File: config.mk
export PLATFORM = asap7
export DESIGN_NAME = decode
export DESIGN_NICKNAME = d
export VERILOG_FILES = /design/src/rtl/decode.sv
export SDC_FILE = /design/constraint.sdc
export NUM_CORES = 1
export LEC_CHECK = 0
export BUFFER_PORTS_ARGS = -buffer_cell BUFx4_ASAP7_75t_R
export CAP_MARGIN = 15
export CORE_MARGIN = 1
export CORE_UTILIZATION = 43
export CORNER = BC
export CTS_BUF_LIST = BUFx2_ASAP7_75t_R
export CTS_CLUSTER_DIAMETER = 20
export DETAILED_ROUTE_END_ITERATION = 6
export HOLD_SLACK_MARGIN = 8.0
export PLACE_DENSITY = 0.73
export SLEW_MARGIN = 10
export SYNTH_ARGS = -nofsm -noshare
export SYNTH_HDL_FRONTEND = slang
export SYNTH_SLANG_ARGS = --single-unit
export TNS_END_PERCENT = 1
File: constraint.sdc
# times in ps, capacitances in fF
create_clock -name clk -period 230 [get_ports clk]
set_input_delay 57.5 -clock clk [delete_from_list [all_inputs] [get_ports clk]]
set_output_delay 57.5 -clock clk [all_outputs]
set_load 1 [all_outputs]
File: src/rtl/decode.sv
// decode: instruction decode stage between fetch and execute.
// Splits the instruction word into its fields, reads the register file,
// sign-extends the immediate, and presents a registered operand bundle
// with a valid/ready handshake toward execute. The block has two states,
// RUN and HALT. An hlt instruction parks it in HALT until a resume pulse.
// Illegal opecodes are dropped and raise a sticky flag.
// Optional build macro DECODE_NOP_DROP_EN: when defined, nop instructions
// are consumed here instead of being forwarded to execute.

module decode #(
    parameter int LEN_INSN    = 32,
    parameter int LEN_OPECODE = 7,
    parameter int LEN_IMMF    = 1,
    parameter int LEN_REG     = 32,
    parameter int LEN_REGNO   = 4,
    parameter int LEN_CC      = 4,
    parameter int LEN_IMM_EX  = 32
) (
    input  logic                   clk,
    input  logic                   rst_n,

    input  logic                   in_valid,
    output logic                   in_ready,
    input  logic [LEN_INSN-1:0]    insn,

    output logic [LEN_REGNO-1:0]   rf_addr_rd,
    output logic [LEN_REGNO-1:0]   rf_addr_rs,
    input  logic [LEN_REG-1:0]     rf_data_rd,
    input  logic [LEN_REG-1:0]     rf_data_rs,

    output logic                   out_valid,
    input  logic                   out_ready,
    output logic [LEN_OPECODE-1:0] opecode,
    output logic [LEN_IMMF-1:0]    immf,
    output logic [LEN_REG-1:0]     data_rd,
    output logic [LEN_REG-1:0]     data_rs,
    output logic [LEN_CC-1:0]      cc,
    output logic [LEN_IMM_EX-1:0]  imm_ex,
    output logic [LEN_REGNO-1:0]   rd_no,

    output logic                   halted,
    input  logic                   resume,
    output logic                   illegal
);

    // Field layout: opecode | immf | rd | rs | imm16. cc overlaps the top of imm16.
    localparam int LEN_IMM  = 16;
    localparam int POS_OP   = LEN_INSN - 1;
    localparam int POS_IMMF = POS_OP - LEN_OPECODE;
    localparam int POS_RD   = POS_IMMF - LEN_IMMF;
    localparam int POS_RS   = POS_RD - LEN_REGNO;
    localparam int POS_CC   = LEN_IMM - 1;

    localparam logic [LEN_OPECODE-1:0] OP_NOP = LEN_OPECODE'(7'b111_1110);
    localparam logic [LEN_OPECODE-1:0] OP_HLT = LEN_OPECODE'(7'b111_1111);

`ifdef DECODE_NOP_DROP_EN
    localparam bit NOP_FORWARD = 1'b0;
`else
    localparam bit NOP_FORWARD = 1'b1;
`endif

    typedef enum logic [0:0] {
        ST_RUN  = 1'b0,
        ST_HALT = 1'b1
    } state_t;

    state_t                   state_q,     state_d;
    logic                     out_valid_q, out_valid_d;
    logic                     illegal_q,   illegal_d;
    logic [LEN_OPECODE-1:0]   opecode_q,   opecode_d;
    logic [LEN_IMMF-1:0]      immf_q,      immf_d;
    logic [LEN_REG-1:0]       data_rd_q,   data_rd_d;
    logic [LEN_REG-1:0]       data_rs_q,   data_rs_d;
    logic [LEN_CC-1:0]        cc_q,        cc_d;
    logic [LEN_IMM_EX-1:0]    imm_ex_q,    imm_ex_d;
    logic [LEN_REGNO-1:0]     rd_no_q,     rd_no_d;

    logic [LEN_OPECODE-1:0]   f_op;
    logic [LEN_IMMF-1:0]      f_immf;
    logic [LEN_REGNO-1:0]     f_rd;
    logic [LEN_REGNO-1:0]     f_rs;
    logic [LEN_CC-1:0]        f_cc;
    logic [LEN_IMM-1:0]       f_imm;

    logic                     op_is_hlt;
    logic                     op_is_nop;
    logic                     op_is_legal;
    logic                     accept;
    logic                     load;

    assign f_op   = insn[POS_OP -: LEN_OPECODE];
    assign f_immf = insn[POS_IMMF -: LEN_IMMF];
    assign f_rd   = insn[POS_RD -: LEN_REGNO];
    assign f_rs   = insn[POS_RS -: LEN_REGNO];
    assign f_cc   = insn[POS_CC -: LEN_CC];
    assign f_imm  = insn[LEN_IMM-1:0];

    // Register file addresses come straight from the word, valid or not.
    assign rf_addr_rd = f_rd;
    assign rf_addr_rs = f_rs;

    // Only RUN accepts, and only when the output slot is free or draining now.
    assign in_ready = (state_q == ST_RUN) && (!out_valid_q || out_ready);
    assign accept   = in_valid && in_ready;

    assign op_is_hlt   = (f_op == OP_HLT);
    assign op_is_nop   = (f_op == OP_NOP);
    assign op_is_legal = (f_op[LEN_OPECODE-1 -: 3] == 3'b000) ||
                         (f_op[LEN_OPECODE-1 -: 3] == 3'b001) ||
                         op_is_nop || op_is_hlt;

    // Only legal non-hlt words reach execute. nop is forwarded unless the drop build is used.
    assign load = accept && op_is_legal && !op_is_hlt && (!op_is_nop || NOP_FORWARD);

    // Next-state: RUN/HALT sequencing, output handshake, bundle capture, sticky illegal.
    always_comb begin
        state_d     = state_q;
        out_valid_d = out_valid_q && !out_ready;
        illegal_d   = illegal_q;
        opecode_d   = opecode_q;
        immf_d      = immf_q;
        data_rd_d   = data_rd_q;
        data_rs_d   = data_rs_q;
        cc_d        = cc_q;
        imm_ex_d    = imm_ex_q;
        rd_no_d     = rd_no_q;

        case (state_q)
            ST_RUN: begin
                if (accept && op_is_hlt) begin
                    state_d = ST_HALT;
                end
            end
            ST_HALT: begin
                if (resume) begin
                    state_d = ST_RUN;
                end
            end
            default: state_d = ST_RUN;
        endcase

        if (accept && !op_is_legal) begin
            illegal_d = 1'b1;
        end

        if (load) begin
            out_valid_d = 1'b1;
            opecode_d   = f_op;
            immf_d      = f_immf;
            data_rd_d   = rf_data_rd;
            data_rs_d   = rf_data_rs;
            cc_d        = f_cc;
            imm_ex_d    = {{(LEN_IMM_EX-LEN_IMM){f_imm[LEN_IMM-1]}}, f_imm};
            rd_no_d     = f_rd;
        end
    end

    // State and bundle registers, cleared asynchronously by rst_n.
    always_ff @(posedge clk or negedge rst_n) begin
        if (!rst_n) begin
            state_q     <= ST_RUN;
            out_valid_q <= 1'b0;
            illegal_q   <= 1'b0;
            opecode_q   <= '0;
            immf_q      <= '0;
            data_rd_q   <= '0;
            data_rs_q   <= '0;
            cc_q        <= '0;
            imm_ex_q    <= '0;
            rd_no_q     <= '0;
        end else begin
            state_q     <= state_d;
            out_valid_q <= out_valid_d;
            illegal_q   <= illegal_d;
            opecode_q   <= opecode_d;
            immf_q      <= immf_d;
            data_rd_q   <= data_rd_d;
            data_rs_q   <= data_rs_d;
            cc_q        <= cc_d;
            imm_ex_q    <= imm_ex_d;
            rd_no_q     <= rd_no_d;
        end
    end

    assign out_valid = out_valid_q;
    assign illegal   = illegal_q;
    assign halted    = (state_q == ST_HALT);
    assign opecode   = opecode_q;
    assign immf      = immf_q;
    assign data_rd   = data_rd_q;
    assign data_rs   = data_rs_q;
    assign cc        = cc_q;
    assign imm_ex    = imm_ex_q;
    assign rd_no     = rd_no_q;

endmodule

# After elaboration in Yosys (flattened, before gate mapping)
# Index checks and enable logic that the tools add are counted.
totals:
  reg_bits: 99
  out_inout_bits: 124
  word_cells: 34
  input_bits: 101
op_classes:
  bitwise_logic: 1
  n_eq_ne: 3
  muxes: 4
  reduce_logical: 16
ops:
  columns: ["operator", "n"]
  rows:
  - ["equality test 7 bit (second input constant)", 2]
  - ["logical AND 1 bit", 7]
  - ["zero test 1 bit", 4]
  - ["logical OR 1 bit", 4]
  - ["equality test 3 x 1 -> 1 bit (second input constant)", 1]
  - ["zero test 3 bit", 1]
  - ["2-to-1 mux 1 bit", 3]
  - ["case mux 1 bit (2 select lines)", 1]
  - ["NOT 1 bit", 1]

# Logic depth before layout (Yosys ltp)
depth:
  ltp_word: 7
  depth_mapped: 5
  mapped_depth_nobuf: 4

# Worst setup path before layout
# No wires, ideal clock.
synth_path:
  kind: "input to register"
  startpoint: "in insn[26]"
  endpoint: "reg data_rd_q[18] (netlist: data_rd[18])"
  path_slack_ps: 38.9
  t_required_ps: 215.2
  setup_ps: 14.8
  cell_stages: 5
  arrival_time_ps: 176.2
  path_buffers: 1
  path_cell_list: "AND4x1 > AND3x1 > AO21x2 > BUFx2 > AO22x1"
synth_via:
  elab_chain_len: 5
  word_cells_on_any_way: 7
  cone_classes: "2 x eq/ne; 5 x reduce/logical"
synth_rtl:
  columns: ["element", "line_no", "rtl"]
  rows:
  - ["start, declared", "24", "input logic [LEN_INSN-1:0] insn,"]
  - ["equality test 7 bit", "108", "assign op_is_nop = (f_op == OP_NOP);"]
  - ["logical OR 1 bit", "110", "(f_op[LEN_OPECODE-1 -: 3] == 3'b001) ||"]
  - ["logical OR 1 bit", "111", "op_is_nop || op_is_hlt;"]
  - ["logical AND 1 bit", "114", "assign load = accept && op_is_legal && !op_is_hlt && (!op_is_nop || NOP_FORWARD);"]
  - ["logical AND 1 bit *", "114", null]
  - ["end signal, assigned", "178", "data_rd_q <= data_rd_d;"]
  - ["end, declared", "73", "logic [LEN_REG-1:0] data_rd_q, data_rd_d;"]
# Mark *: on every way between the ends. The rest lies on a longest branch, timed or not.
# A chain may end at the register's enable or synchronous reset.

# Worst setup path in the final report
layout_path:
  startpoint: "reg state_q (netlist: halted)"
  endpoint: "reg data_rd_q[12] (netlist: data_rd[12])"
layout_via:
  elab_chain_len: 5
layout_rtl:
  columns: ["element", "line_no", "rtl"]
  rows:
  - ["start, declared", "68", "state_t state_q, state_d;"]
  - ["start signal, assigned", "173", "state_q <= state_d;"]
  - ["NOT 1 bit", "104", "assign in_ready = (state_q == ST_RUN) && (!out_valid_q || out_ready);"]
  - ["logical AND 1 bit", "104", null]
  - ["logical AND 1 bit", "105", "assign accept = in_valid && in_ready;"]
  - ["logical AND 1 bit (2 in series)", "114", null]
# No other way between the ends.

==> results.yml <==
outcome:
  status: "completed"
clock_tree:
  max-clock-path-buffers: 2
  cts_setup_buffers: 0
  cts_made_buffers: 9
  clk_latency_ps: 50
  root_buffer: "BUFx2"
  htreeDepth: 3
  clk_pin_slew_ps: 33
  cts_hold_repair.buffers: 0
  cts_sinks: 95
  tritoncts: "built"
  post_cts_resize_count: 0
logic_synthesis:
  yosysMostFrequentCell: "INVx1"
  ys_top_cells_by_area: "DFFASRHQNx1 (55%), AO22x1 (16%), AND2x2 (12%), INVx1 (6.6%), BUFx2 (5.9%)"
  synth_cells: 447
  synth_seq_cells: 95
  yosysTopAreaCellShare_pct: 54.63
  syn-cell-area_sq_um: 65.92
  netlist_top_cells_count: "INVx1 (99), DFFASRHQNx1 (95), AND2x2 (91)"
  syn_avg_cell_area_sq_um: 0.1475
  synth_ff_type: "DFFASRHQNx1"
  yosysWarnings: 1
  synth_top_cell_by_area: "DFFASRHQNx1"
  yosysUniqueCellTypes: 18
  ys_seq_area_share_pct: 54.63
  ys_async_sr_fraction_pct: 100.0
timing:
  whs_ps: 12.86
  worst_pin_slew_ps: 109.1
  grt_setup_unrepaired: "no"
  setup_ws_ps: 21.99
  fin_crit_sh_pct: 90.44
  slew_violations: 0
  setup_viol: 0
  tns_ps: 0
  min_period_ps: 208.0
  hold_viol: 0
  max_slew_margin_pct: 65.91
  fin_worst_skew_ps: 4.017
  fmax_mhz: 4807
die:
  boundaryPins: 225
  die_area_sq_um: 206.8
  core_sq_um: 149.6
  die-width_um: 14.38
  die_h_um: 14.38
  initial_utilization_pct: 44.06
  num_rows: 45
layout:
  drive_above_1_share_pct: 48.02
  fin_cells: 823
  fin_nets: 829
  syn2layout_area_growth_pct: 42.20
  antenna_cells: 0
  fillers: 830
routing:
  drt_pass1_iterations: 4
  drtAntennaViolNets: 0
  wire_per_inst_um: 1.942
  vias: 5027
  drtIter0Drc: 114
  route.detailed.drc: 0
  wirelength_um: 1598
  routed_via_density: 6.108
global_route:
  grt_usage_pct: 9.463
  grt_overflow_total: 0
  grt_pass1_vias: 4898
  grt_start_max_net_pins: 48
  grt_pass1_wl_um: 2494
worst_setup_path:
  max_stage_delay_ps: 52
  endpoint_kind: "register"
  path_buf_inv: 2
  worstPathRequired_ps: 266
  critPathTopFamily: "compound AO/OA/AOI/OAI gates"
  crit_slowest_cell: "DFFASRHQNx1"
  path_max_fanout: 37
  crit_chain: "OA211x2 > AND3x1 > BUFx3 > NAND2x2 > BUFx6f > AO22x1"
  critPathKind: "reg -> reg"
  crit_path_start_kind: "register"
  cp.arrival_ps: 244
placed_design:
  dp_cells: 807
  port_buffers: 216
  pre_cts_ws_ps: 11.85
  dp_hpwl_um: 1243
  gp_congestion: 0.5720
job:
  maxCapViolations: 0
pwr:
  p_per_area_nw_per_um2: 17750
  total_power_mw: 1.663
  power.leakage_nw: 45.46
  vdd_drop_max_mv: 4.007
min_path:
  hold_path_class: "in -> async"
[power by group]
group	switching, mW	leakage [nW]	internal [mW]
Sequential	0.0366	10.8	0.652
Combinational	0.248	34.0	0.454
Clock	0.204	0.663	0.0686
Total	0.489	45.5	1.17
[final timing paths]
check / start / end / slack [ps] / depth (start not counted)
worst min-delay path: rst_n / data_rd[9]$_DFFE_PN0P_ / 13 / 1
worst max-delay path: halted$_DFF_PN0_ / data_rd[12]$_DFFE_PN0P_ / 22 / 6
max in group asynchronous: rst_n / data_rd[14]$_DFFE_PN0P_ / 138 / 2
min in group clk: rf_data_rd[6] / data_rd[6]$_DFFE_PN0P_ / 20 / 3
worst min register to register: opecode[0]$_DFFE_PN0P_ / opecode[0]$_DFFE_PN0P_ / 42 / 1
worst max register to register: halted$_DFF_PN0_ / data_rd[12]$_DFFE_PN0P_ / 22 / 6
[cell type report]
| class | instances | area, sq um | share of cell area, % |
|---|---|---|---|
| multi-input cells | 197 | 21.61 | 23.05 |
| clock inverters | 6 | 0.3791 | 0.4044 |
| clock buffers | 10 | 0.7290 | 0.7777 |
| inverters | 99 | 4.345 | 4.635 |
| tie cells | 95 | 4.155 | 4.433 |
| repair buffers | 231 | 23.88 | 25.48 |
| flip-flops and latches | 95 | 36.01 | 38.42 |
| well taps | 90 | 2.624 | 2.800 |
[sequential cells by signal, summed over array words and instances (netlist names), 4 cells and up]
signal / flops
rd_no: 4
data_rs: 32
data_rd: 32
imm_ex: 16
opecode: 7
[cell usage in the layout, fill, tap and decap left out, drive strengths merged]
cell type / instances
BUF: 241
NOR2: 1
AND2: 91
NAND2: 2
AO21: 4
DFFASRHQN: 95
INV: 105
TIEHI: 95
AOI22: 1
AOI21: 4
OA211: 1
OA21: 1
AO22: 89
AND3: 2
AND4: 1
[logic make-up (layout without fill, tap and decap cells)]
kind of cell | Yosys count | in the layout | share of synthesized area (%)
AO/OA/AOI/OAI | 100 | 100 | 19.71
buffers and inverters | 154 | 346 | 12.70
AND/OR/NAND/NOR | 97 | 97 | 12.90
flip-flops | 95 | 95 | 54.63
other | 1 | 95 | 0.06636
[stage by stage]
step / instance area (sq um) / utilization, %
2_1_floorplan: 70.03 / -
3_3_place_gp: 92.61 / 61.91
3_5_place_dp: 92.61 / 61.91
4_1_cts: 93.72 / 62.65
5_1_grt: 93.73 / 62.66
6_report: 93.73 / 62.66
[routing by layer]
metal  part of all wire [%]  vias to the layer above  GRT usage (%)  wire length (um)
M1                        -                     1851              -                 -
M2                       37                     2637          21.20               592
M3                       44                      406          16.93               700
M4                       12                      131          4.149               191
M5                      7.1                        2          4.836               114
M6                        0                        0        0.03075                 0
M7                        0                        -              0                 0
Power figures use the tool's default switching activity.
